The PDK used here is ASAP7 with modified .lib files: the timing, capacitance and power values were changed, while the .lef, .gds and wire RC files are unchanged. All results below are for the modified .lib, and differ from what the original PDK gives.

File: config.mk
export PLATFORM = asap7
export DESIGN_NAME = prbs31_burst_ctrl
export DESIGN_NICKNAME = d
export VERILOG_FILES = /design/src/rtl/prbs31_burst_ctrl.sv
export SDC_FILE = /design/constraint.sdc
export NUM_CORES = 1
export LEC_CHECK = 0
export ABC_CLOCK_PERIOD_IN_PS = 531
export BC_NLDM_LIB_FILES = /design/modified/asap7sc7p5t_AO_RVT_FF_nldm_211120.lib /design/modified/asap7sc7p5t_INVBUF_RVT_FF_nldm_220122.lib /design/modified/asap7sc7p5t_OA_RVT_FF_nldm_211120.lib /design/modified/asap7sc7p5t_SIMPLE_RVT_FF_nldm_211120.lib /design/modified/asap7sc7p5t_SEQ_RVT_FF_nldm_220123.lib
export BUFFER_PORTS_ARGS = -buffer_cell BUFx2_ASAP7_75t_R
export CORE_MARGIN = 3
export CORE_UTILIZATION = 35
export CORNER = BC
export CTS_CLUSTER_DIAMETER = 8
export DETAILED_ROUTE_END_ITERATION = 6
export GPL_TIMING_DRIVEN = 1
export PLACE_DENSITY = 0.51
export SYNTH_ARGS = -nofsm -noshare
export SYNTH_HDL_FRONTEND = slang
export SYNTH_SLANG_ARGS = --single-unit
File: constraint.sdc
# times in ps, capacitances in fF
create_clock -name clk -period 531 [get_ports clk]
set_input_delay 26.55 -clock clk [delete_from_list [all_inputs] [get_ports clk]]
set_output_delay 26.55 -clock clk [all_outputs]
set_load 5 [all_outputs]
File: src/rtl/prbs31_burst_ctrl.sv
// Burst/continuous sequencer for the 32-bit parallel PRBS31 step (x^31 + x^28 + 1).
// Optional error injection on the byte stream is built in when PRBS31_ERRINJ_EN is defined.
module prbs31_burst_ctrl #(
  parameter int BURST_W = 16
) (
  input  logic               clk,
  input  logic               rst_n,
  input  logic [7:0]         cfg_byte,
  input  logic               cfg_we,
  input  logic               start,
  input  logic               abort,
  input  logic [BURST_W-1:0] burst_len,
`ifdef PRBS31_ERRINJ_EN
  input  logic               err_inject,
`endif
  output logic [7:0]         out_data,
  output logic               out_valid,
  input  logic               out_ready,
  output logic               busy,
  output logic               done,
  output logic [BURST_W-1:0] words_sent,
  output logic               seed_fixed
);

  typedef enum logic {S_IDLE, S_RUN} state_t;

  // Word bit i is sequence bit 32t+31-i (MSB oldest); each new bit is z[n-28] ^ z[n-31].
  function automatic logic [31:0] prbs31(input logic [31:0] w);
    logic [63:0] z;
    logic [31:0] r;
    z = '0;
    for (int k = 0; k < 32; k++) z[k] = w[31-k];
    for (int n = 32; n < 64; n++) z[n] = z[n-28] ^ z[n-31];
    for (int i = 0; i < 32; i++) r[i] = z[63-i];
    return r;
  endfunction

  state_t             state_q, state_d;
  logic [31:0]        seed_q, seed_d;
  logic [31:0]        word_q, word_d;
  logic [1:0]         idx_q, idx_d;
  logic [BURST_W-1:0] len_q, len_d;
  logic [BURST_W-1:0] words_sent_q, words_sent_d;
  logic               done_q, done_d;
  logic               seed_fixed_q, seed_fixed_d;
  logic [31:0]        seed_eff;
  logic [BURST_W-1:0] words_inc;
  logic [7:0]         byte_sel;
  logic               handshake;
`ifdef PRBS31_ERRINJ_EN
  logic               err_pend_q, err_pend_d;
`endif

  assign handshake = (state_q == S_RUN) && out_ready;
  assign seed_eff  = (seed_q == 32'd0) ? 32'h0000_0001 : seed_q;
  assign words_inc = words_sent_q + 1'b1;

  always_comb begin
    state_d      = state_q;
    seed_d       = seed_q;
    word_d       = word_q;
    idx_d        = idx_q;
    len_d        = len_q;
    words_sent_d = words_sent_q;
    done_d       = 1'b0;
    seed_fixed_d = seed_fixed_q;
`ifdef PRBS31_ERRINJ_EN
    err_pend_d   = err_pend_q;
`endif

    // Seed writes only land while idle; a start in the same cycle still sees the old seed.
    if (state_q == S_IDLE && cfg_we) seed_d = {seed_q[23:0], cfg_byte};

    if (abort) begin
      state_d = S_IDLE;
`ifdef PRBS31_ERRINJ_EN
      err_pend_d = 1'b0;
`endif
    end else begin
      case (state_q)
        S_IDLE: begin
          if (start) begin
            seed_fixed_d = (seed_q == 32'd0);
            len_d        = burst_len;
            word_d       = prbs31(seed_eff);
            idx_d        = 2'd3;
            words_sent_d = '0;
            state_d      = S_RUN;
          end
        end
        S_RUN: begin
`ifdef PRBS31_ERRINJ_EN
          if (handshake) err_pend_d = 1'b0;
          if (err_inject) err_pend_d = 1'b1;
`endif
          if (handshake) begin
            if (idx_q == 2'd0) begin
              word_d       = prbs31(word_q);
              idx_d        = 2'd3;
              words_sent_d = words_inc;
              if (len_q != '0 && words_inc == len_q) begin
                state_d = S_IDLE;
                done_d  = 1'b1;
              end
            end else begin
              idx_d = idx_q - 2'd1;
            end
          end
        end
        default: state_d = S_IDLE;
      endcase
    end
  end

  always_ff @(posedge clk) begin
    if (rst_n) begin
      state_q      <= S_IDLE;
      seed_q       <= '0;
      word_q       <= '0;
      idx_q        <= '0;
      len_q        <= '0;
      words_sent_q <= '0;
      done_q       <= 1'b0;
      seed_fixed_q <= 1'b0;
`ifdef PRBS31_ERRINJ_EN
      err_pend_q   <= 1'b0;
`endif
    end else begin
      state_q      <= state_d;
      seed_q       <= seed_d;
      word_q       <= word_d;
      idx_q        <= idx_d;
      len_q        <= len_d;
      words_sent_q <= words_sent_d;
      done_q       <= done_d;
      seed_fixed_q <= seed_fixed_d;
`ifdef PRBS31_ERRINJ_EN
      err_pend_q   <= err_pend_d;
`endif
    end
  end

  always_comb begin
    case (idx_q)
      2'd3:    byte_sel = word_q[31:24];
      2'd2:    byte_sel = word_q[23:16];
      2'd1:    byte_sel = word_q[15:8];
      default: byte_sel = word_q[7:0];
    endcase
  end

`ifdef PRBS31_ERRINJ_EN
  assign out_data = byte_sel ^ {7'd0, err_pend_q};
`else
  assign out_data = byte_sel;
`endif
  assign out_valid  = (state_q == S_RUN);
  assign busy       = (state_q == S_RUN);
  assign done       = done_q;
  assign words_sent = words_sent_q;
  assign seed_fixed = seed_fixed_q;

endmodule

File: asap7_excerpts/config.mk
# From asap7/config.mk (excerpt)
# A value set with ?= is a default, which the design's own settings replace.
export DONT_USE_CELLS          = *x1p*_ASAP7* *xp*_ASAP7*
export DONT_USE_CELLS          += SDF* ICG*
export IO_PLACER_H             ?= M4
export IO_PLACER_V             ?= M5
export PLACE_DENSITY ?= 0.60
export MIN_ROUTING_LAYER       ?= M2
export MIN_CLK_ROUTING_LAYER   ?= M4
export MAX_ROUTING_LAYER       ?= M7
File: asap7_excerpts/tech.lef
# From asap7/lef/asap7_tech_1x_201209.lef (excerpt)
LAYER M1
  TYPE ROUTING ;
  DIRECTION VERTICAL ;
  PITCH 0.036 ;
  WIDTH 0.018 ;
END M1
LAYER M2
  TYPE ROUTING ;
  DIRECTION HORIZONTAL ;
  WIDTH 0.018 ;
  PITCH 0.045 0.036 ;
END M2
LAYER M3
  TYPE ROUTING ;
  DIRECTION VERTICAL ;
  PITCH 0.036 ;
  WIDTH 0.018 ;
END M3
LAYER M4
  TYPE ROUTING ;
  DIRECTION HORIZONTAL ;
  PITCH 0.048 ;
  WIDTH 0.024 ;
END M4
LAYER M5
  TYPE ROUTING ;
  DIRECTION VERTICAL ;
  PITCH 0.048 ;
  WIDTH 0.024 ;
END M5
LAYER M6
  TYPE ROUTING ;
  DIRECTION HORIZONTAL ;
  PITCH 0.064 ;
  WIDTH 0.032 ;
END M6
LAYER M7
  TYPE ROUTING ;
  DIRECTION VERTICAL ;
  PITCH 0.064 ;
  WIDTH 0.032 ;
  TYPE ROUTING ;
  DIRECTION VERTICAL ;
END M7
# From asap7/lef/asap7sc7p5t_28_R_1x_220121a.lef (excerpt)
SITE asap7sc7p5t
  CLASS CORE ;
  SIZE 0.054 BY 0.270 ;
END asap7sc7p5t
File: asap7_excerpts/setRC.tcl
# From asap7/setRC.tcl (excerpt)
# kohm/um and fF/um, for estimates until the routed wires are extracted.
set_layer_rc -layer M2 -resistance 4.62311E-02 -capacitance 1.84542E-01
set_layer_rc -layer M3 -resistance 3.63251E-02 -capacitance 1.53955E-01
set_layer_rc -layer M4 -resistance 2.03083E-02 -capacitance 1.89434E-01
set_layer_rc -layer M5 -resistance 1.93005E-02 -capacitance 1.71593E-01
set_layer_rc -layer M6 -resistance 1.18619E-02 -capacitance 1.76146E-01
set_layer_rc -layer M7 -resistance 1.25311E-02 -capacitance 1.47030E-01
set_wire_rc -signal -resistance 3.23151E-02 -capacitance 1.73323E-01
set_wire_rc -clock -resistance 5.13971E-02 -capacitance 1.44549E-01
File: asap7_excerpts/modified/cells.lib
/* Modified .lib (not the original ASAP7 values) */
/* An excerpt, not the whole library; the values are the modified ones that the flow read. It holds,
   for a selection of cell families, the type with the most total area after synthesis (run 1). Some
   cells of the worst setup path after synthesis (run 1) are included. Some of that path's arcs have
   their delay table, with only the index points near the path's slews and loads. The other tables
   are samples, cut to their first index points. Units and nominal conditions, the same in each
   file, are given once. Everything else is left out. */
/* /design/modified/asap7sc7p5t_AO_RVT_FF_nldm_211120.lib (modified) */
library (asap7sc7p5t_AO_RVT_FF_nldm_211120) {
  delay_model : table_lookup;
  capacitive_load_unit (1,ff);
  leakage_power_unit : "1pW";
  time_unit : "1ps";
  voltage_unit : "1V";
  input_threshold_pct_fall : 50;
  input_threshold_pct_rise : 50;
  nom_voltage : 0.77;
  output_threshold_pct_fall : 50;
  output_threshold_pct_rise : 50;
  slew_lower_threshold_pct_fall : 10;
  slew_lower_threshold_pct_rise : 10;
  slew_upper_threshold_pct_fall : 90;
  slew_upper_threshold_pct_rise : 90;
  lu_table_template (delay_template_7x7_x1) {
    variable_1 : input_net_transition;
    variable_2 : total_output_net_capacitance;
  }
  cell (AOI211x1_ASAP7_75t_R) {
    area : 0.17496;
    leakage_power () {
      value : 46.937;
    }
    pin (Y) {
      direction : output;
      function : "(!A1 * !B * !C) + (!A2 * !B * !C)";
      timing () {
        related_pin : "A1";
        timing_sense : negative_unate;
        timing_type : combinational;
        cell_rise (delay_template_7x7_x1) {
          index_1 ("5, 10");
          index_2 ("0.72, 1.44, 2.88");
          values ( \
            "9.62665, 12.3821, 17.8392", \
            "10.6774, 13.4455, 18.9114" \
          );
        }
      }
    }
    pin (A1) {
      direction : input;
      capacitance : 0.769247;
    }
    pin (A2) {
      direction : input;
      capacitance : 0.83748;
    }
    pin (B) {
      direction : input;
      capacitance : 0.819061;
    }
    pin (C) {
      direction : input;
      capacitance : 0.890131;
    }
  }
}
/* /design/modified/asap7sc7p5t_INVBUF_RVT_FF_nldm_220122.lib (modified) */
library (asap7sc7p5t_INVBUF_RVT_FF_nldm_211120) {
  lu_table_template (delay_template_7x7_x1) {
    variable_1 : input_net_transition;
    variable_2 : total_output_net_capacitance;
  }
  cell (BUFx2_ASAP7_75t_R) {
    area : 0.0729;
    leakage_power () {
      value : 87.8484;
    }
    pin (Y) {
      direction : output;
      function : "A";
      timing () {
        related_pin : "A";
        timing_sense : positive_unate;
        timing_type : combinational;
        cell_fall (delay_template_7x7_x1) {
          index_1 ("10, 20");
          index_2 ("1.44, 2.88, 5.76");
          values ( \
            "11.2747, 12.9338, 15.7735", \
            "13.6189, 15.2845, 18.1262" \
          );
        }
      }
    }
    pin (A) {
      direction : input;
      capacitance : 0.467404;
    }
  }
  cell (INVx1_ASAP7_75t_R) {
    area : 0.04374;
    leakage_power () {
      value : 44.6842;
    }
    pin (Y) {
      direction : output;
      function : "!A";
      timing () {
        related_pin : "A";
        timing_sense : negative_unate;
        timing_type : combinational;
        cell_rise (delay_template_7x7_x1) {
          index_1 ("5, 10");
          index_2 ("0.72, 1.44, 2.88");
          values ( \
            "4.68473, 6.46604, 9.95413", \
            "6.01789, 7.98289, 11.4553" \
          );
        }
      }
    }
    pin (A) {
      direction : input;
      capacitance : 0.74525;
    }
  }
}
/* /design/modified/asap7sc7p5t_OA_RVT_FF_nldm_211120.lib (modified) */
library (asap7sc7p5t_OA_RVT_FF_nldm_211120) {
  lu_table_template (delay_template_7x7_x1) {
    variable_1 : input_net_transition;
    variable_2 : total_output_net_capacitance;
  }
  power_lut_template (power_template_7x7_x1) {
    variable_1 : input_transition_time;
    variable_2 : total_output_net_capacitance;
  }
  cell (OA211x2_ASAP7_75t_R) {
    area : 0.11664;
    leakage_power () {
      value : 113.166;
    }
    pin (Y) {
      direction : output;
      function : "(A1 * B * C) + (A2 * B * C)";
      timing () {
        related_pin : "A1";
        timing_sense : positive_unate;
        timing_type : combinational;
        cell_rise (delay_template_7x7_x1) {
          index_1 ("5, 10, 20");
          index_2 ("1.44, 2.88");
          values ( \
            "15.8744, 18.2397", \
            "17.0385, 19.3253", \
            "19.2799, 21.6223" \
          );
        }
      }
      internal_power () {
        related_pin : "C";
        when : "(!A1 * A2 * B)";
        rise_power (power_template_7x7_x1) {
          index_1 ("5, 10, 20");
          index_2 ("1.44, 2.88, 5.76");
          values ( \
            "0.227359, 0.233302, 0.24245", \
            "0.22525, 0.230993, 0.24022", \
            "0.222633, 0.227485, 0.230314" \
          );
        }
      }
    }
    pin (A1) {
      direction : input;
      capacitance : 0.541166;
    }
    pin (A2) {
      direction : input;
      capacitance : 0.570419;
    }
    pin (B) {
      direction : input;
      capacitance : 0.437017;
    }
    pin (C) {
      direction : input;
      capacitance : 0.447261;
    }
  }
}
/* /design/modified/asap7sc7p5t_SIMPLE_RVT_FF_nldm_211120.lib (modified) */
library (asap7sc7p5t_SIMPLE_RVT_FF_nldm_250407) {
  lu_table_template (delay_template_7x7) {
    variable_1 : input_net_transition;
    variable_2 : total_output_net_capacitance;
  }
  power_lut_template (power_template_7x7) {
    variable_1 : input_transition_time;
    variable_2 : total_output_net_capacitance;
  }
  cell (AND4x1_ASAP7_75t_R) {
    area : 0.10206;
    cell_leakage_power : 54.1556;
    leakage_power () {
      value : 54.1556;
    }
    pin (Y) {
      direction : output;
      function : "(A * B * C * D)";
    }
    pin (A) {
      direction : input;
      capacitance : 0.532648;
    }
    pin (B) {
      direction : input;
      capacitance : 0.497226;
    }
    pin (C) {
      direction : input;
      capacitance : 0.49581;
    }
    pin (D) {
      direction : input;
      capacitance : 0.510345;
    }
  }
  cell (AND5x2_ASAP7_75t_R) {
    area : 0.2916;
    pin (Y) {
      direction : output;
      function : "(A * B * C * D * E)";
      timing () {
        related_pin : "B";
        timing_sense : positive_unate;
        timing_type : combinational;
        cell_rise (delay_template_7x7) {
          index_1 ("10, 20, 40");
          index_2 ("5.76, 11.52");
          values ( \
            "38.3267, 48.7522", \
            "40.718, 51.1454", \
            "44.9144, 55.4681" \
          );
        }
      }
    }
    pin (A) {
      direction : input;
      capacitance : 0.88017;
    }
    pin (B) {
      direction : input;
      capacitance : 0.841266;
    }
    pin (C) {
      direction : input;
      capacitance : 0.867016;
    }
    pin (D) {
      direction : input;
      capacitance : 0.840043;
    }
    pin (E) {
      direction : input;
      capacitance : 0.83055;
    }
  }
  cell (NAND2x1_ASAP7_75t_R) {
    area : 0.08748;
    cell_leakage_power : 104.423;
    leakage_power () {
      value : 104.423;
    }
    pin (Y) {
      direction : output;
      function : "(!A) + (!B)";
      timing () {
        related_pin : "A";
        timing_sense : negative_unate;
        timing_type : combinational;
        cell_rise (delay_template_7x7) {
          index_1 ("5, 10, 20");
          index_2 ("0.72, 1.44");
          values ( \
            "9.22838, 11.6111", \
            "11.1788, 13.5758", \
            "14.6302, 17.4822" \
          );
        }
      }
      internal_power () {
        related_pin : "B";
        rise_power (power_template_7x7) {
          index_1 ("5, 10, 20");
          index_2 ("0.72, 1.44");
          values ( \
            "0.282301, 0.308647", \
            "0.257475, 0.280333", \
            "0.248699, 0.262373" \
          );
        }
      }
    }
    pin (A) {
      direction : input;
      capacitance : 0.852394;
    }
    pin (B) {
      direction : input;
      capacitance : 0.853634;
    }
  }
  cell (NOR2x1_ASAP7_75t_R) {
    area : 0.08748;
    cell_leakage_power : 61.4697;
    leakage_power () {
      value : 61.4697;
    }
    pin (Y) {
      direction : output;
      function : "(!A * !B)";
      timing () {
        related_pin : "A";
        timing_sense : negative_unate;
        timing_type : combinational;
        cell_rise (delay_template_7x7) {
          index_1 ("5, 10, 20");
          index_2 ("0.72, 1.44");
          values ( \
            "6.79579, 8.68784", \
            "8.01646, 9.9689", \
            "9.58907, 11.9169" \
          );
        }
      }
    }
    pin (A) {
      direction : input;
      capacitance : 1.12212;
    }
    pin (B) {
      direction : input;
      capacitance : 1.13732;
    }
  }
  cell (OR2x2_ASAP7_75t_R) {
    area : 0.08748;
    pin (Y) {
      direction : output;
      function : "(A) + (B)";
      timing () {
        related_pin : "B";
        timing_sense : positive_unate;
        timing_type : combinational;
        cell_fall (delay_template_7x7) {
          index_1 ("10, 20");
          index_2 ("2.88, 5.76");
          values ( \
            "22.184, 26.6936", \
            "25.5011, 30.021" \
          );
        }
      }
    }
    pin (A) {
      direction : input;
      capacitance : 0.57986;
    }
    pin (B) {
      direction : input;
      capacitance : 0.577762;
    }
  }
  cell (OR3x1_ASAP7_75t_R) {
    area : 0.08748;
    cell_leakage_power : 66.9822;
    leakage_power () {
      value : 66.9822;
    }
    pin (Y) {
      direction : output;
      function : "(A) + (B) + (C)";
    }
    pin (A) {
      direction : input;
      capacitance : 0.660232;
    }
    pin (B) {
      direction : input;
      capacitance : 0.619319;
    }
    pin (C) {
      direction : input;
      capacitance : 0.652731;
    }
  }
  cell (XNOR2x2_ASAP7_75t_R) {
    area : 0.16038;
    cell_leakage_power : 177.52;
    leakage_power () {
      value : 177.52;
    }
    pin (Y) {
      direction : output;
      function : "(A * B) + (!A * !B)";
      timing () {
        related_pin : "A";
        timing_sense : non_unate;
        timing_type : combinational;
        cell_rise (delay_template_7x7) {
          index_1 ("10, 20");
          index_2 ("1.44, 2.88");
          values ( \
            "28.6768, 31.6542", \
            "31.3259, 34.2995" \
          );
        }
      }
    }
    pin (A) {
      direction : input;
      capacitance : 1.29869;
    }
    pin (B) {
      direction : input;
      capacitance : 1.21721;
    }
  }
}
/* /design/modified/asap7sc7p5t_SEQ_RVT_FF_nldm_220123.lib (modified) */
library (asap7sc7p5t_SEQ_RVT_FF_nldm_220123) {
  lu_table_template (delay_template_7x7) {
    variable_1 : input_net_transition;
    variable_2 : total_output_net_capacitance;
  }
  power_lut_template (passive_power_template_7x1) {
    variable_1 : input_transition_time;
  }
  cell (DFFHQNx1_ASAP7_75t_R) {
    area : 0.2916;
    leakage_power () {
      value : 116.037;
    }
    pin (QN) {
      direction : output;
      function : "IQN";
      timing () {
        related_pin : "CLK";
        timing_sense : non_unate;
        timing_type : rising_edge;
        cell_fall (delay_template_7x7) {
          index_1 ("5, 10, 20");
          index_2 ("1.44, 2.88, 5.76");
          values ( \
            "33.2838, 38.6559, 46.8957", \
            "34.7049, 40.0784, 48.3172", \
            "37.2308, 42.5986, 50.8401" \
          );
        }
      }
    }
    pin (CLK) {
      direction : input;
      capacitance : 0.615972;
      internal_power () {
        when : "(!D * !QN)";
        fall_power (passive_power_template_7x1) {
          index_1 ("5, 10");
          values ( \
            "0.817531, 0.810932" \
          );
        }
      }
    }
    pin (D) {
      direction : input;
      capacitance : 0.733193;
    }
    ff (IQN,IQNN) {
      clocked_on : "CLK";
      next_state : "!D";
    }
  }
}
Results with the modified .lib:
# Word level (Yosys, flattened, before mapping)
# Cells that the tools add are included.
[word_totals]
input_bits = 30
out_inout_bits = 28
elab_cells = 116
regBits = 101
[op_classes]
mux = 20
n_reduce_logical = 11
addsub = 2
eq_ne = 7
n_bitwise = 68
[ops]
columns = ["op", "n"]
rows = [
  ["$mux W32", 3],
  ["$pmux W32 S2", 1],
  ["$xor A1 B1 Y1", 64],
  ["$mux W16", 3],
  ["$logic_not A32 Y1", 1],
  ["$pmux W16 S2", 1],
  ["$mux W31", 1],
  ["$pmux W8 S3", 1],
  ["$add A16 B1 Y16 const B", 1],
  ["$eq A16 B16 Y1", 1],
  ["$reduce_bool A16 Y1", 1],
  ["$mux W2", 3],
  ["$reduce_and A3 Y1", 2],
  ["$mux W1", 5],
  ["$reduce_or A5 Y1", 1],
  ["$eq A2 B2 Y1 const B", 2],
  ["$ne A2 B1 Y1 const B", 2],
  ["$not A1 Y1", 4],
  ["$pmux W2 S2", 1],
  ["$reduce_and A4 Y1", 1],
  ["$logic_and A1 B1 Y1", 3],
  ["$eq A2 B1 Y1 const B", 1],
  ["$logic_not A2 Y1", 1],
  ["$ne A2 B2 Y1 const B", 1],
  ["other kinds (3)", 3],
]

# Depth between registers and ports, before layout
# Gate-level depths: netlist (run 1).
[logic_depth]
word_depth = 7
mapped_depth = 8

# Worst setup path after synthesis (run 1)
# No wires, ideal clock.
[synth_path]
path_kind = "register to register"
start = "register words_sent_q[2], in the netlist words_sent[2]"
end = "register done_q, in the netlist done"
stages_incl_launch_ff = 8
arrival_time_ps = 232.9
setup_time_ps = 13.9
synth_period_minus_slack_ps = 246.7
required_ps = 517.1
setup_slack_ps = 284.3
path_buffers = 1
cell_sequence = "DFFHQNx1 OR5x1 BUFx2 OR2x2 XNOR2x2 AND3x1 AND5x2 AND5x2"
[synth_between]
elab_chain_cells = 4
[synth_lines]
columns = ["element", "line", "text"]
rows = [
  ["from (decl)", "43", "logic [BURST_W-1:0] words_sent_q, words_sent_d;"],
  ["from (signal assigned)", "134", "words_sent_q <= words_sent_d;"],
  ["$add A16 B1 Y16", "56", "assign words_inc = words_sent_q + 1'b1;"],
  ["$eq A16 B16 Y1", "101", "if (len_q != '0 && words_inc == len_q) begin"],
  ["$logic_and A1 B1 Y1", "101", ""],
  ["$mux W1", "101", ""],
  ["to (signal assigned)", "135", "done_q <= done_d;"],
  ["to (decl)", "44", "logic done_q, done_d;"],
]
# No other way between the ends.
# A chain may end at the register's enable or synchronous reset.

# Worst setup path after layout (run 1)
[layout_path]
start = "register idx_q[0]"
end = "register word_q[29]"
[layout_between]
elab_chain_cells = 3
[layout_lines]
columns = ["element", "line", "text"]
rows = [
  ["from (decl)", "41", "logic [1:0] idx_q, idx_d;"],
  ["from (signal assigned)", "132", "idx_q <= idx_d;"],
  ["$logic_not A2 Y1", "97", "if (idx_q == 2'd0) begin"],
  ["$ne A2 B1 Y1 (no line)", "-", ""],
  ["$reduce_and A4 Y1 (no line)", "-", ""],
  ["to (signal assigned)", "131", "word_q <= word_d;"],
  ["to (decl)", "40", "logic [31:0] word_q, word_d;"],
]
# No other way between the ends.

# Cells and area after synthesis (run 1), for the excerpt's cell types
[synth_cell_usage]
columns = ["cell_type", "n", "area_um2"]
rows = [
  ["DFFHQNx1", 101, 29.452],
  ["OA211x2", 89, 10.381],
  ["NAND2x1", 101, 8.835],
  ["XNOR2x2", 50, 8.019],
  ["BUFx2", 77, 5.613],
  ["AOI211x1", 30, 5.249],
  ["INVx1", 59, 2.581],
  ["NOR2x1", 18, 1.575],
  ["AND4x1", 12, 1.225],
  ["AND5x2", 4, 1.166],
  ["OR3x1", 13, 1.137],
  ["OR2x2", 10, 0.875],
  ["types not in the excerpt (23)", 133, 16.432],
  ["all cells", 697, 92.539],
]

# Cell delays on the worst setup path before layout (run 1)
# No wires, ideal clock.
[synth_launch]
path_kind = "register to register"
launch_clock_arrival_ps = 0.0
[synth_path_arcs]
columns = ["cell_type", "arc", "edges", "input_transition_ps", "load_fF", "cell_delay_ps"]
rows = [
  ["DFFHQNx1", "CLK -> QN", "rise -> fall", 0.0, 5.10, 43.6],
  ["OR5x1", "C -> Y", "fall -> fall", 32.7, 0.47, 36.8],
  ["BUFx2", "A -> Y", "fall -> fall", 11.2, 5.14, 15.5],
  ["OR2x2", "B -> Y", "fall -> fall", 11.9, 3.62, 24.0],
  ["XNOR2x2", "A -> Y", "fall -> rise", 14.7, 0.50, 28.0],
  ["AND3x1", "B -> Y", "rise -> rise", 8.2, 0.87, 20.6],
  ["AND5x2", "C -> Y", "rise -> rise", 11.4, 1.87, 34.0],
  ["AND5x2", "B -> Y", "rise -> rise", 15.5, 0.73, 30.5],
]
[synth_capture]
arrival_time_ps = 232.9
required_ps = 517.1
setup_slack_ps = 284.3

Results with the modified .lib:
==> results of run 1 <==
## final timing paths
check | cells after the start | startpoint | end | slack (ps)
hold / removal | 3 | cfg_byte[3] | seed_q[3]$_SDFFE_PP0P_ | 6
setup reg to reg | 6 | idx_q[0]$_SDFFE_PP0P_ | word_q[29]$_SDFFE_PP0P_ | 221
setup / recovery | 6 | idx_q[0]$_SDFFE_PP0P_ | word_q[29]$_SDFFE_PP0P_ | 221
hold reg to reg | 1 | word_q[31]$_SDFFE_PP0P_ | word_q[31]$_SDFFE_PP0P_ | 39
## logic make-up after synthesis
| kind of cell | Yosys count | synth area share (%) |
|---|---|---|
| DFF | 101 | 31.8 |
| and+or+nand+nor | 187 | 19.7 |
| xor gates and xnor gates | 88 | 15.3 |
| AOI/OAI and AO/OA | 177 | 23.3 |
| buffers and inverters | 144 | 9.80 |
## worst register-to-register path, stage by stage, from the launching register on
cell and delay [ps]:
DFFHQNx1_ASAP7_75t_R 90, NAND2x1_ASAP7_75t_R 45, OR3x1_ASAP7_75t_R 26, AO21x1_ASAP7_75t_R 71, BUFx3_ASAP7_75t_R 34, AO21x1_ASAP7_75t_R 24, OA211x2_ASAP7_75t_R 16
## metal layers
| layer | vias to the layer above | track usage (%) |
|---|---|---|
| M4 | 59 | 1.40 |
| M2 | 3432 | 12.1 |
| M7 | - | 0 |
| M6 | 0 | 0 |
| M5 | 0 | 2.19 |
| M3 | 209 | 8.79 |
| M1 | 2365 | - |
## layout make-up
type	instances	area, um2	share of cell area, %
Clock buffer	10	1.15	1.17
Clock inverter	6	1.09	1.11
Inverter	60	2.64	2.68
Multi-Input combinational cell	452	54.1	54.9
Sequential cell	101	29.5	29.9
Tap cell	118	3.44	3.50
Timing Repair Buffer	86	6.56	6.67
## per-stage QoR
stage               cells  hold slack, ps
floorplan             697            28.3
global placement      791            38.3
detailed placement    792            38.7
CTS                   828        0.000847
global route          833            5.03
finish                833            6.20
## synthesized netlist by cell type (all sizes together)
library cell  number
NOR3               4
XOR2              34
XNOR2             54
OA21              18
AND5              10
OA22               1
DFFHQN           101
OR2               10
NOR2              18
INV               60
AND3               5
BUF               84
NAND2            101
OAI21              9
OA211             89
OR4                7
AO32               3
OR3               13
AND2               5
OR5                1
AO221              1
AOI211            30
AO21              21
AOI21              5
AND4              13
## sequential cells by signal, summed over array words and instances, names as in the netlist
register    flops
seed_fixed      1
seed_q         32
done            1
busy            1
len_q          16
idx_q           2
words_sent     16
word_q         32
## power groups by stage
stage	Clock [mW]	Sequential, mW	Combinational (mW)
2_1_floorplan	0	0.373	0.182
3_3_place_gp	0	0.392	0.182
3_5_place_dp	0	0.392	0.184
4_1_cts	0.196	0.380	0.187
5_1_grt	0.203	0.381	0.195
6_report	0.193	0.379	0.187
==> run summary, run 1 <==
The run finished with clean final reports. The synthesized net count is between 700 and 800. The worst setup slack before clock tree synthesis came out at 219 ps. The synthesized area per cell came out at about 0.13 um2. The power density over cell area is ~7700 nW/um2. In this design, the stage delay of the slowest critical-path cell is about 90 ps. The number of setup buffers added after CTS is 0. The portion of total power attributed to sequential cells came out at 49.9%.

Of the total power, the clock network draws roughly a quarter. The share of cells above drive strength 1 is ~44%. The family with the most delay on the worst path is compound AO/OA/AOI/OAI gates. The overall power is approximately 0.76 mW. The number of cells upsized or downsized after cts came out at 0. In this run, distinct cell masters in the synthesized netlist total 35. The wire length reported by the detailed router came out at approximately 2100 um. The clock latency reported for the late side of the worst-skew pair came out at just over 40 ps. In this run the tightest slew margin relative to its limit is between 30% and 40%. The average vias per placed instance is about 7.3.

The clock sink count came out at slightly above 100. Summed over all layers, the global routing overflow is 0. The die width came out at around 22 um. The area of the placeable core is 258 um2. The initial utilization of the core area, before any placement, comes to 35.9%.

The required time reported for the critical path endpoint is approximately 560 ps. The maximum frequency from static timing analysis came out at around 3.2 GHz. The pin count of the biggest net entering global routing is 74. The endpoint class of the critical path is a flop. The overall via count from detail_route is approximately 6.1k. The count of state elements after synthesis came out at between 100 and 150.

The end-of-flow core utilization came out at 38.1%. Ranked by total cell area, the synthesized netlist is headed by DFFHQNx1_ASAP7_75t_R 32%, OA211x2_ASAP7_75t_R 11%, NAND2x1_ASAP7_75t_R 9.5%. The number of I/O port buffers came out at between 50 and 60. Setup violations remaining at the end of the flow were counted as 0. The number of max-cap violations is 0. The class of the most critical setup path is flop to flop. The internal power summed over all cells is between 0.5 and 0.6 mW. The area growth from synthesis to final layout came out at 6.35%. Pin placement for this block handled slightly below 60 I/O pins.

The leading cell type in the layout, fill and taps excluded is DFFHQNx1_ASAP7_75t_R. The repair_antennas step left the layout with diodes totalling 0. The final count of hold timing violations is 0. In the layout the commonest cells are 101 x DFFHQNx1_ASAP7_75t_R, 100 x NAND2x1_ASAP7_75t_R, 89 x OA211x2_ASAP7_75t_R. The maximum clock path buffer count came out at 2.

The number of clock buffers inserted by TritonCTS came out at 9. Summed over all nets, the half-perimeter wirelength after detailed placement is roughly 1500 um. The switching power as a share of total power is about 30%. Walking the worst path, the cells encountered are NAND2x1 -> OR3x1 -> AO21x1 -> BUFx3 -> AO21x1 -> OA211x2.

After clock tree synthesis, the clock-pin slew on the worst setup and hold paths is between 20 and 30 ps. Dividing the detail-routed wire length by the instance count gives about 2.5 um. The analysis attributes to cell leakage a power of between 60 and 70 nW. The total of warnings raised by yosys is 1. The detail route stage leaves a number of antenna-violating nets equal to 0. The combinational share of power came out at about a quarter.

The filler cell count is 1262. The minimum clock period after layout came out at 310 ps. The most numerous cell type found on the critical path is AO21x1_ASAP7_75t_R. The wire length on M4 came out at roughly 110 um. The final layout net count is 740. The total global-route track usage came out at between 4 and 5%. The post-layout worst setup margin is around 220 ps.

For this design, the CTS-stage hold fixing added 20 buffers. The CTS tree is built. The combined area of all synthesized cells came out at between 90 and 100 um2. Setup repair after global routing left no endpoint under its margin. The worst clock skew is roughly 5.0 ps. The H-tree level count is 3. The worst setup path is launched from a flop. The area of the die came out at ~500 um2. The initial DRC count is 191. The floorplan step set the die height to 22.3 um.

The post-route M2 wirelength came out at between 900 and 1000 um. The synthesized design devotes to its leading area cell type a little under a third of total area. IR analysis of the VDD net gives a maximum drop of between 1.5 and 2 mV. The data arrival time of the critical path came out at 344 ps. The number of global-route vias before repair is around 5.6k. Once layout is done, the placed cells without fillers occupy ~98 um2. The number of search-and-repair iterations in the first detailed-routing pass is 3. The placed instances occupy a cell area of approximately 94 um2. At the pin with the least slew margin, the transition time is about 220 ps.

The instance count of the mapped netlist came out at 697. In the routed design, unresolved DRC markers number 0. The worst path buffer plus inverter count is 1. The total M3 wirelength after detailed routing is roughly 930 um. The cell taking the most area after synthesis is DFFHQNx1_ASAP7_75t_R.

The largest fanout of any net on the critical path came out at 31. The max-slew violation count was 0. In this run the top signal layer used is M5. In this run the clock root is driven by a BUFx4_ASAP7_75t_R. The floorplan has a little under 60 rows.

The congestion estimate from routability-driven global placement came to about 0.54. The share of synthesized area occupied by flip-flops and latches came out at 31.8%. The first global-routing pass estimated 3170 um of wire. The summed negative setup slack over all endpoints is 0 ps. The share of the clock period used by the worst path after layout came out at about three fifths. The power dissipated by switching net loads came out at ~0.23 mW. The classification of the worst-slack hold path is input port to flop. The slowest stage of the critical path belongs to the cell DFFHQNx1_ASAP7_75t_R.
No activity file was read; power rests on OpenSTA's default activity.
==> run 2: changes to the inputs <==
--- a/config.mk
+++ b/config.mk
@@ -5,7 +5,8 @@
 export SDC_FILE = /design/constraint.sdc
 export NUM_CORES = 1
 export LEC_CHECK = 0
-export ABC_CLOCK_PERIOD_IN_PS = 531
+export ABC_AREA = 1
+export ABC_CLOCK_PERIOD_IN_PS = 285
 export BC_NLDM_LIB_FILES = /design/modified/asap7sc7p5t_AO_RVT_FF_nldm_211120.lib /design/modified/asap7sc7p5t_INVBUF_RVT_FF_nldm_220122.lib /design/modified/asap7sc7p5t_OA_RVT_FF_nldm_211120.lib /design/modified/asap7sc7p5t_SIMPLE_RVT_FF_nldm_211120.lib /design/modified/asap7sc7p5t_SEQ_RVT_FF_nldm_220123.lib
 export BUFFER_PORTS_ARGS = -buffer_cell BUFx2_ASAP7_75t_R
 export CORE_MARGIN = 3
@@ -14,7 +15,7 @@
 export CTS_CLUSTER_DIAMETER = 8
 export DETAILED_ROUTE_END_ITERATION = 6
 export GPL_TIMING_DRIVEN = 1
-export PLACE_DENSITY = 0.51
+export PLACE_DENSITY = 0.53
 export SYNTH_ARGS = -nofsm -noshare
 export SYNTH_HDL_FRONTEND = slang
 export SYNTH_SLANG_ARGS = --single-unit
==> constraint.sdc (replaced) <==
# times in ps, capacitances in fF
create_clock -name clk -period 285 [get_ports clk]
set_input_delay 14.25 -clock clk [delete_from_list [all_inputs] [get_ports clk]]
set_output_delay 14.25 -clock clk [all_outputs]
set_load 5 [all_outputs]
Results with the modified .lib:
==> run summary, run 2 <==
The area of the placeable core is 277 um2 (was 258 um2). The count of state elements after synthesis is 101 (unchanged). The dominant cell by count in the synthesized netlist is INVx1_ASAP7_75t_R. The total M3 wirelength after detailed routing came out at 1090 um (was 929 um). The share of the clock period used by the worst path after layout is 96.7% (was 58.4%).

The synthesized area per cell is 0.118 um2 (was 0.133 um2). The share of synthesized area occupied by flip-flops and latches is 29.6% (was 31.8%). The wire length reported by the detailed router came out at 2340 um (was 2090 um). The leakage power summed over all cells is 69.7 nW (was 63.1 nW). The total global-route track usage came out at 5.27% (was 5.00%).

The number of nets with antenna violations after detailed routing came out at 0 (unchanged). The end point of the most critical hold path was len_q[14]$_SDFFE_PP0P_ (was seed_q[3]$_SDFFE_PP0P_). The initial DRC count came to 160 (was 191). The clock sink count came out at 101 (unchanged). The internal reg-to-reg setup slack came to 10 ps (was 221 ps).

The class of the most critical setup path is flop to flop (unchanged). The placer congestion estimate was 0.550 (was 0.542). The actual slew at the worst max-slew pin was 121 ps (was 218 ps). The clock latency reported for the late side of the worst-skew pair is 42 ps (was 41 ps). The die width is 22.9 um (was 22.3 um). The number of max-cap violations came to 0 (unchanged).

The wire length on M4 is 106 um (was 110 um). The cell taking the most area after synthesis was DFFHQNx1_ASAP7_75t_R (unchanged). The instance count of the mapped netlist is 845 (was 697). The worst-case reg-to-reg path depth is 12 (was 6). The estimated wirelength of the detail-placed design is 1740 um (was 1520 um). The share of the synthesized area in the top cell type is 29.6% (was 31.8%). The end-of-flow core utilization was 39.8% (was 38.1%). The leading cell type in the layout, fill and taps excluded was INVx1_ASAP7_75t_R (was DFFHQNx1_ASAP7_75t_R). The total overflow reported by the global router came out at 0 (unchanged). The largest fanout of any net on the critical path came out at 8 (was 31).

The maximum frequency from static timing analysis is 3.63 GHz (was 3.22 GHz). The startpoint kind of the worst setup timing path is a flop (unchanged). The count of standard-cell rows is 61 (was 59). Setup repair after global routing missed its margin: false (unchanged). The worst reg2reg path endpoint is busy$_SDFF_PP0_ (was word_q[29]$_SDFFE_PP0P_). The number of global-route vias before repair was 6462 (was 5631). The number of clock buffers inserted by TritonCTS is 9 (unchanged). The classification of the worst-slack hold path is input port to flop (unchanged). The summed negative setup slack over all endpoints is 0 ps (unchanged). The peak supply drop came to 2.98 mV (was 2.00 mV). The average vias per placed instance came out at 6.79 (was 7.28). Synth top area cells: DFFHQNx1_ASAP7_75t_R 30%, NAND2x1_ASAP7_75t_R 8.3%, NOR2x1_ASAP7_75t_R 7.1% (was DFFHQNx1_ASAP7_75t_R 32%, OA211x2_ASAP7_75t_R 11%, NAND2x1_ASAP7_75t_R 9.5%).

The hold path startpoint is burst_len[14] (was cfg_byte[3]). The number of search-and-repair iterations in the first detailed-routing pass is 4 (was 3). The final setup violation count came to 0 (unchanged). The number of I/O port buffers came out at 57 (unchanged).

The final count of hold timing violations came to 0 (unchanged). The share of cells above drive strength 1 came to 36.1% (was 44.5%). The pin count of the biggest net entering global routing was 54 (was 74).

The clock input transition at the sequential cells of the worst setup and hold paths came out at 24 ps (was 26 ps). The final hold slack came to 2.45 ps (was 6.20 ps). Highest-count cells in the layout ignoring fill and taps: 133 x INVx1_ASAP7_75t_R, 126 x BUFx2_ASAP7_75t_R, 101 x DFFHQNx1_ASAP7_75t_R (was 101 x DFFHQNx1_ASAP7_75t_R, 100 x NAND2x1_ASAP7_75t_R, 89 x OA211x2_ASAP7_75t_R). The filler cell count is 1455 (was 1262). The number of top-level design ports was 58 (unchanged).

The area growth from synthesis to final layout came out at 10.9% (was 6.35%). The leading register cell type out of synthesis is DFFHQNx1_ASAP7_75t_R (unchanged). The die outline height was 22.9 um (was 22.3 um). The instance count after placement with tap cells included came out at 959 (was 792). Run status: complete, no violations (unchanged).

The worst setup slack before clock tree synthesis came out at 20.9 ps (was 219 ps). The worst slew margin relative to its limit came out at 62.3% (was 32.0%). The overall power is 1.51 mW (was 0.759 mW). The power density over cell area came out at 13700 nW/um2 (was 7710 nW/um2). The area of the die came out at 523 um2 (was 496 um2). The final cell area excluding filler cells came out at 111 um2 (was 98.4 um2). The startpoint of the lowest-slack register-to-register path is words_sent[1]$_SDFFE_PP0P_ (was idx_q[0]$_SDFFE_PP0P_). The CTS tree is built (unchanged).

The detailed-route DRC error count is 0 (unchanged). The synthesized net count came out at 875 (was 727). The number of cells upsized or downsized after cts came out at 0 (unchanged). The combined area of all synthesized cells is 99.7 um2 (was 92.5 um2).

The non-filler instance count after layout is 1044 (was 833). The overall via count from detail_route came out at 7087 (was 6065). The required time reported for the critical path endpoint was 317 ps (was 564 ps).

The H-tree level count is 3 (unchanged). The endpoint class of the critical path was a flop (unchanged). Leading registers by flop count: seed_q x32, word_q x32 (unchanged). The cell area after placement was 103 um2 (was 94.3 um2). The worst clock skew is 5.94 ps (was 5.03 ps). The global-route wire length before repair is 3540 um (was 3170 um). The total of warnings raised by yosys came out at 1 (unchanged). The routed wirelength normalized by instance count is 2.24 um (was 2.51 um). The maximum clock path buffer count came to 2 (unchanged). The final layout net count is 947 (was 740). Top cell types by occurrence after synthesis: 133 x INVx1_ASAP7_75t_R, 101 x DFFHQNx1_ASAP7_75t_R, 94 x NAND2x1_ASAP7_75t_R, 81 x NOR2x1_ASAP7_75t_R, 73 x BUFx2_ASAP7_75t_R (was 101 x DFFHQNx1_ASAP7_75t_R, 101 x NAND2x1_ASAP7_75t_R, 89 x OA211x2_ASAP7_75t_R, 77 x BUFx2_ASAP7_75t_R, 59 x INVx1_ASAP7_75t_R). The post-layout worst setup margin came out at 9.54 ps (was 221 ps).

The origin of the worst setup path is words_sent[1]$_SDFFE_PP0P_ (was idx_q[0]$_SDFFE_PP0P_). The post-route M2 wirelength was 1040 um (was 949 um). The async set-reset flop share out of synthesis was 0% (unchanged). The number of library cell types mapped by synthesis came out at 31 (was 35). The root buffer cell is BUFx4_ASAP7_75t_R (unchanged).

The max-slew violation count is 0 (unchanged). The antenna diode count is 0 (unchanged). The minimum clock period after layout came out at 275 ps (was 310 ps). The effective utilization at floorplan came out at 35.9% (about the same). The data arrival time of the critical path came out at 308 ps (was 344 ps). The cell depth of the worst min-delay path came to 4 (was 3).
-- run 2: cells by family (layout without fill, tap and decap cells) --
| kind of cell | after synthesis | count (layout) | synth area share, % |
|---|---|---|---|
| buffers and inverters | 210 | 287 | 11.9 |
| AOI/OAI and AO/OA | 243 | 243 | 27.4 |
| DFF | 101 | 101 | 29.6 |
| and+or+nand+nor | 243 | 243 | 23.4 |
| xor gates and xnor gates | 48 | 48 | 7.72 |
-- run 2: how the worst max path moves through the flow --
stage                     cells after the start  slack, ps         endpoint
after floorplan                              12         50  busy$_SDFF_PP0_
after global placement                       11         24  busy$_SDFF_PP0_
after detailed placement                     11         21  busy$_SDFF_PP0_
after CTS                                    12         11  busy$_SDFF_PP0_
after global routing                         12        0.1  busy$_SDFF_PP0_
final                                        12         10  busy$_SDFF_PP0_
-- run 2: what timing repair did --
action | 4_1_cts | 5_1_grt
hold endpoints to repair | 26 | 5
hold buffers | 64 | 5
setup buffers | 0 | 0
-- run 2: routing by layer --
metal	vias to the layer above	share of wire, %	GRT usage, %
M1	2874	-	-
M2	3923	45	12.6
M3	230	46	10.1
M4	60	4.5	1.14
M5	0	4.2	1.68
M6	0	0	0
M7	-	0	0
-- run 2: report_power, final --
part / internal (mW) / leakage (nW) / switching (mW)
registers: 0.647 / 12.6 / 0.0581
clock network: 0.115 / 2.12 / 0.283
logic: 0.235 / 55.0 / 0.171
total: 0.997 / 69.7 / 0.512
-- run 2: final cells by class --
class	count	area (um2)	area share [%]
multi-input cells	534	58.4	52.9
flip-flops and latches	101	29.5	26.6
repair buffers	138	10.4	9.37
inverters	133	5.82	5.26
well taps	122	3.56	3.22
clock inverters	7	2.00	1.81
clock buffers	9	0.919	0.831
-- run 2: critical path: stages (launching register included) --
cell	delay, ps
DFFHQNx1_ASAP7_75t_R	55
NOR2x2_ASAP7_75t_R	20
NAND2x2_ASAP7_75t_R	32
NOR2x2_ASAP7_75t_R	29
NAND2x2_ASAP7_75t_R	28
NOR2x2_ASAP7_75t_R	17
NAND2x2_ASAP7_75t_R	14
NAND2x2_ASAP7_75t_R	14
AND2x4_ASAP7_75t_R	20
OAI21x1_ASAP7_75t_R	8
OAI21x1_ASAP7_75t_R	6
AOI21x1_ASAP7_75t_R	9
BUFx2_ASAP7_75t_R	10
==> run 3: changes to the inputs <==
--- a/config.mk
+++ b/config.mk
@@ -15,7 +15,6 @@
 export CTS_CLUSTER_DIAMETER = 8
 export DETAILED_ROUTE_END_ITERATION = 6
 export GPL_TIMING_DRIVEN = 1
-export PLACE_DENSITY = 0.53
 export SYNTH_ARGS = -nofsm -noshare
 export SYNTH_HDL_FRONTEND = slang
 export SYNTH_SLANG_ARGS = --single-unit
Results with the modified .lib:
==> run summary, run 3 (synthesis gave the netlist of run 2 again) <==
Run status: complete, no violations (unchanged). The wire length reported by the detailed router was 2220 um (was 2340 um). The die outline height is 22.9 um (unchanged). The area of the placeable core came out at 277 um2 (unchanged). The number of I/O port buffers came out at 57 (unchanged). The worst reg2reg path endpoint is busy$_SDFF_PP0_ (unchanged). The final layout net count came to 942 (was 947).

The hold path startpoint is cfg_byte[7] (was burst_len[14]). The actual slew at the worst max-slew pin is 95.0 ps (was 121 ps). The end point of the most critical hold path is seed_q[7]$_SDFFE_PP0P_ (was len_q[14]$_SDFFE_PP0P_).

The number of nets with antenna violations after detailed routing came out at 0 (unchanged). The classification of the worst-slack hold path is input port to flop (unchanged). The global-route wire length before repair came out at 3440 um (was 3540 um). The clock sink count came out at 101 (unchanged). The final count of hold timing violations is 0 (unchanged). The H-tree level count came out at 3 (unchanged). The die width came out at 22.9 um (unchanged). The worst slew margin relative to its limit is 70.3% (was 62.3%). The end-of-flow core utilization is 39.5% (was 39.8%). The maximum frequency from static timing analysis is 3.69 GHz (was 3.63 GHz). The pin count of the biggest net entering global routing is 65 (was 54). The clock latency reported for the late side of the worst-skew pair came to 40 ps (was 42 ps). The power density over cell area came out at 13300 nW/um2 (was 13700 nW/um2). The summed negative setup slack over all endpoints is 0 ps (unchanged). The largest fanout of any net on the critical path is 8 (unchanged).

The max-slew violation count is 0 (unchanged). The clock input transition at the sequential cells of the worst setup and hold paths is 26 ps (was 24 ps). The number of search-and-repair iterations in the first detailed-routing pass is 4 (unchanged). The share of cells above drive strength 1 is 35.8% (was 36.1%).

The startpoint of the lowest-slack register-to-register path is words_sent[1]$_SDFFE_PP0P_ (unchanged). The final cell area excluding filler cells came to 110 um2 (was 111 um2). The startpoint kind of the worst setup timing path is a flop (unchanged). The worst-case reg-to-reg path depth came out at 12 (unchanged). The leakage power summed over all cells is 69.0 nW (was 69.7 nW). The filler cell count came out at 1392 (was 1455).

The final setup violation count is 0 (unchanged). The final hold slack came out at 3.12 ps (was 2.45 ps). The total overflow reported by the global router is 0 (unchanged). Leading registers by flop count: seed_q x32, word_q x32 (unchanged).

The detailed-route DRC error count is 0 (unchanged). The endpoint class of the critical path is a flop (unchanged). The maximum clock path buffer count came out at 2 (unchanged). The area of the die is 523 um2 (unchanged). Setup repair after global routing missed its margin: false (unchanged). The multi-input combinational cell area is 58.4 um2 (unchanged). The required time reported for the critical path endpoint came out at 317 ps (about the same). The area growth from synthesis to final layout came out at 9.98% (was 10.9%).

The number of max-cap violations was 0 (unchanged). The class of the most critical setup path is flop to flop (unchanged). The number of clock buffers inserted by TritonCTS came out at 9 (unchanged). The total global-route track usage is 5.05% (was 5.27%). The worst clock skew is 4.13 ps (was 5.94 ps). Highest-count cells in the layout ignoring fill and taps: 133 x INVx1_ASAP7_75t_R, 122 x BUFx2_ASAP7_75t_R, 101 x DFFHQNx1_ASAP7_75t_R (was 133 x INVx1_ASAP7_75t_R, 126 x BUFx2_ASAP7_75t_R, 101 x DFFHQNx1_ASAP7_75t_R). The share of the clock period used by the worst path after layout came out at 95.2% (was 96.7%). The average vias per placed instance came out at 6.74 (was 6.79). The initial DRC count came out at 153 (was 160). The peak supply drop came out at 3.32 mV (was 2.98 mV).

The routed wirelength normalized by instance count is 2.14 um (was 2.24 um). The antenna diode count came to 0 (unchanged). The overall via count from detail_route came out at 7004 (was 7087). The number of cells upsized or downsized after cts came out at 0 (unchanged). The overall power came out at 1.46 mW (was 1.51 mW). The leading cell type in the layout, fill and taps excluded is INVx1_ASAP7_75t_R (unchanged). The count of standard-cell rows was 61 (unchanged).

The CTS tree was built (unchanged). The data arrival time of the critical path is 303 ps (was 308 ps). The estimated wirelength of the detail-placed design is 1650 um (was 1740 um). The root buffer cell is BUFx4_ASAP7_75t_R (unchanged).

The internal reg-to-reg setup slack came out at 14 ps (was 10 ps). The cell area after placement is 102 um2 (was 103 um2). The number of top-level design ports came out at 58 (unchanged). The cell depth of the worst min-delay path came out at 4 (unchanged). The minimum clock period after layout came out at 271 ps (was 275 ps). The effective utilization at floorplan came out at 35.9% (unchanged). The number of global-route vias before repair was 6523 (was 6462). The placer congestion estimate came out at 0.529 (was 0.550).

The register cell area after layout is 29.5 um2 (unchanged).
==> run 3: cell count changes in the layout (fill, tap and decap cells not counted), moves of 2 or more <==
cell	previous run	this run
CKINVDCx5p33_ASAP7_75t_R	0	3
INVx5_ASAP7_75t_R	0	2
BUFx2_ASAP7_75t_R	126	122
CKINVDCx9p33_ASAP7_75t_R	2	0
==> run 3: layout make-up <==
cell class                 instances  share of cell area, %
sequential                       101                   26.9
multi-input combinational        534                   53.3
clock inverter                     7                   1.33
inverter                         133                   5.31
tap                              122                   3.25
timing repair buffer             133                   9.10
clock buffer                       9                  0.838
==> run 3: where the power goes <==
group | switching (mW) | internal, mW | total (mW)
Clock | 0.249 | 0.102 | 0.352
Sequential | 0.0585 | 0.647 | 0.705
Combinational | 0.169 | 0.234 | 0.403
==> run 3: critical path, stage by stage (launching register included) <==
cell and delay (ps):
DFFHQNx1_ASAP7_75t_R 54, NOR2x2_ASAP7_75t_R 20, NAND2x2_ASAP7_75t_R 32, NOR2x2_ASAP7_75t_R 28, NAND2x2_ASAP7_75t_R 27, NOR2x2_ASAP7_75t_R 17, NAND2x2_ASAP7_75t_R 15, NAND2x2_ASAP7_75t_R 14
AND2x4_ASAP7_75t_R 20, OAI21x1_ASAP7_75t_R 8, OAI21x1_ASAP7_75t_R 6, AOI21x1_ASAP7_75t_R 9, BUFx2_ASAP7_75t_R 10
==> run 3: layer usage <==
metal / vias to the layer above / wire [um] / GRT usage (%)
M7: - / 0 / 0
M6: 0 / 0 / 0
M5: 0 / 55 / 1.13
M4: 51 / 154 / 1.47
M3: 262 / 1030 / 9.71
M2: 3827 / 983 / 12.1
M1: 2864 / - / -
==> run 3: worst max path at each step <==
stage	from	to	slack, ps	cells after the start
2_1_floorplan	words_sent[0]$_SDFFE_PP0P_	busy$_SDFF_PP0_	50	12
3_3_place_gp	words_sent[1]$_SDFFE_PP0P_	busy$_SDFF_PP0_	27	11
3_5_place_dp	words_sent[1]$_SDFFE_PP0P_	busy$_SDFF_PP0_	23	11
4_1_cts	words_sent[1]$_SDFFE_PP0P_	busy$_SDFF_PP0_	16	12
5_1_grt	words_sent[1]$_SDFFE_PP0P_	busy$_SDFF_PP0_	2	12
6_report	words_sent[1]$_SDFFE_PP0P_	busy$_SDFF_PP0_	14	12
==> run 3: metrics by stage <==
stage	setup WS, ps	instances
CTS	16.4	1039
floorplan	50.3	845
finish	13.7	1039
global route	2.42	1039
detailed placement	23.0	958
global placement	26.6	958
==> run 3: timing repair <==
action | in CTS | in global routing
hold endpoints to repair | 25 | 0
hold buffers | 65 | 0
setup buffers | 0 | 0
setup endpoints to repair | 0 | 0
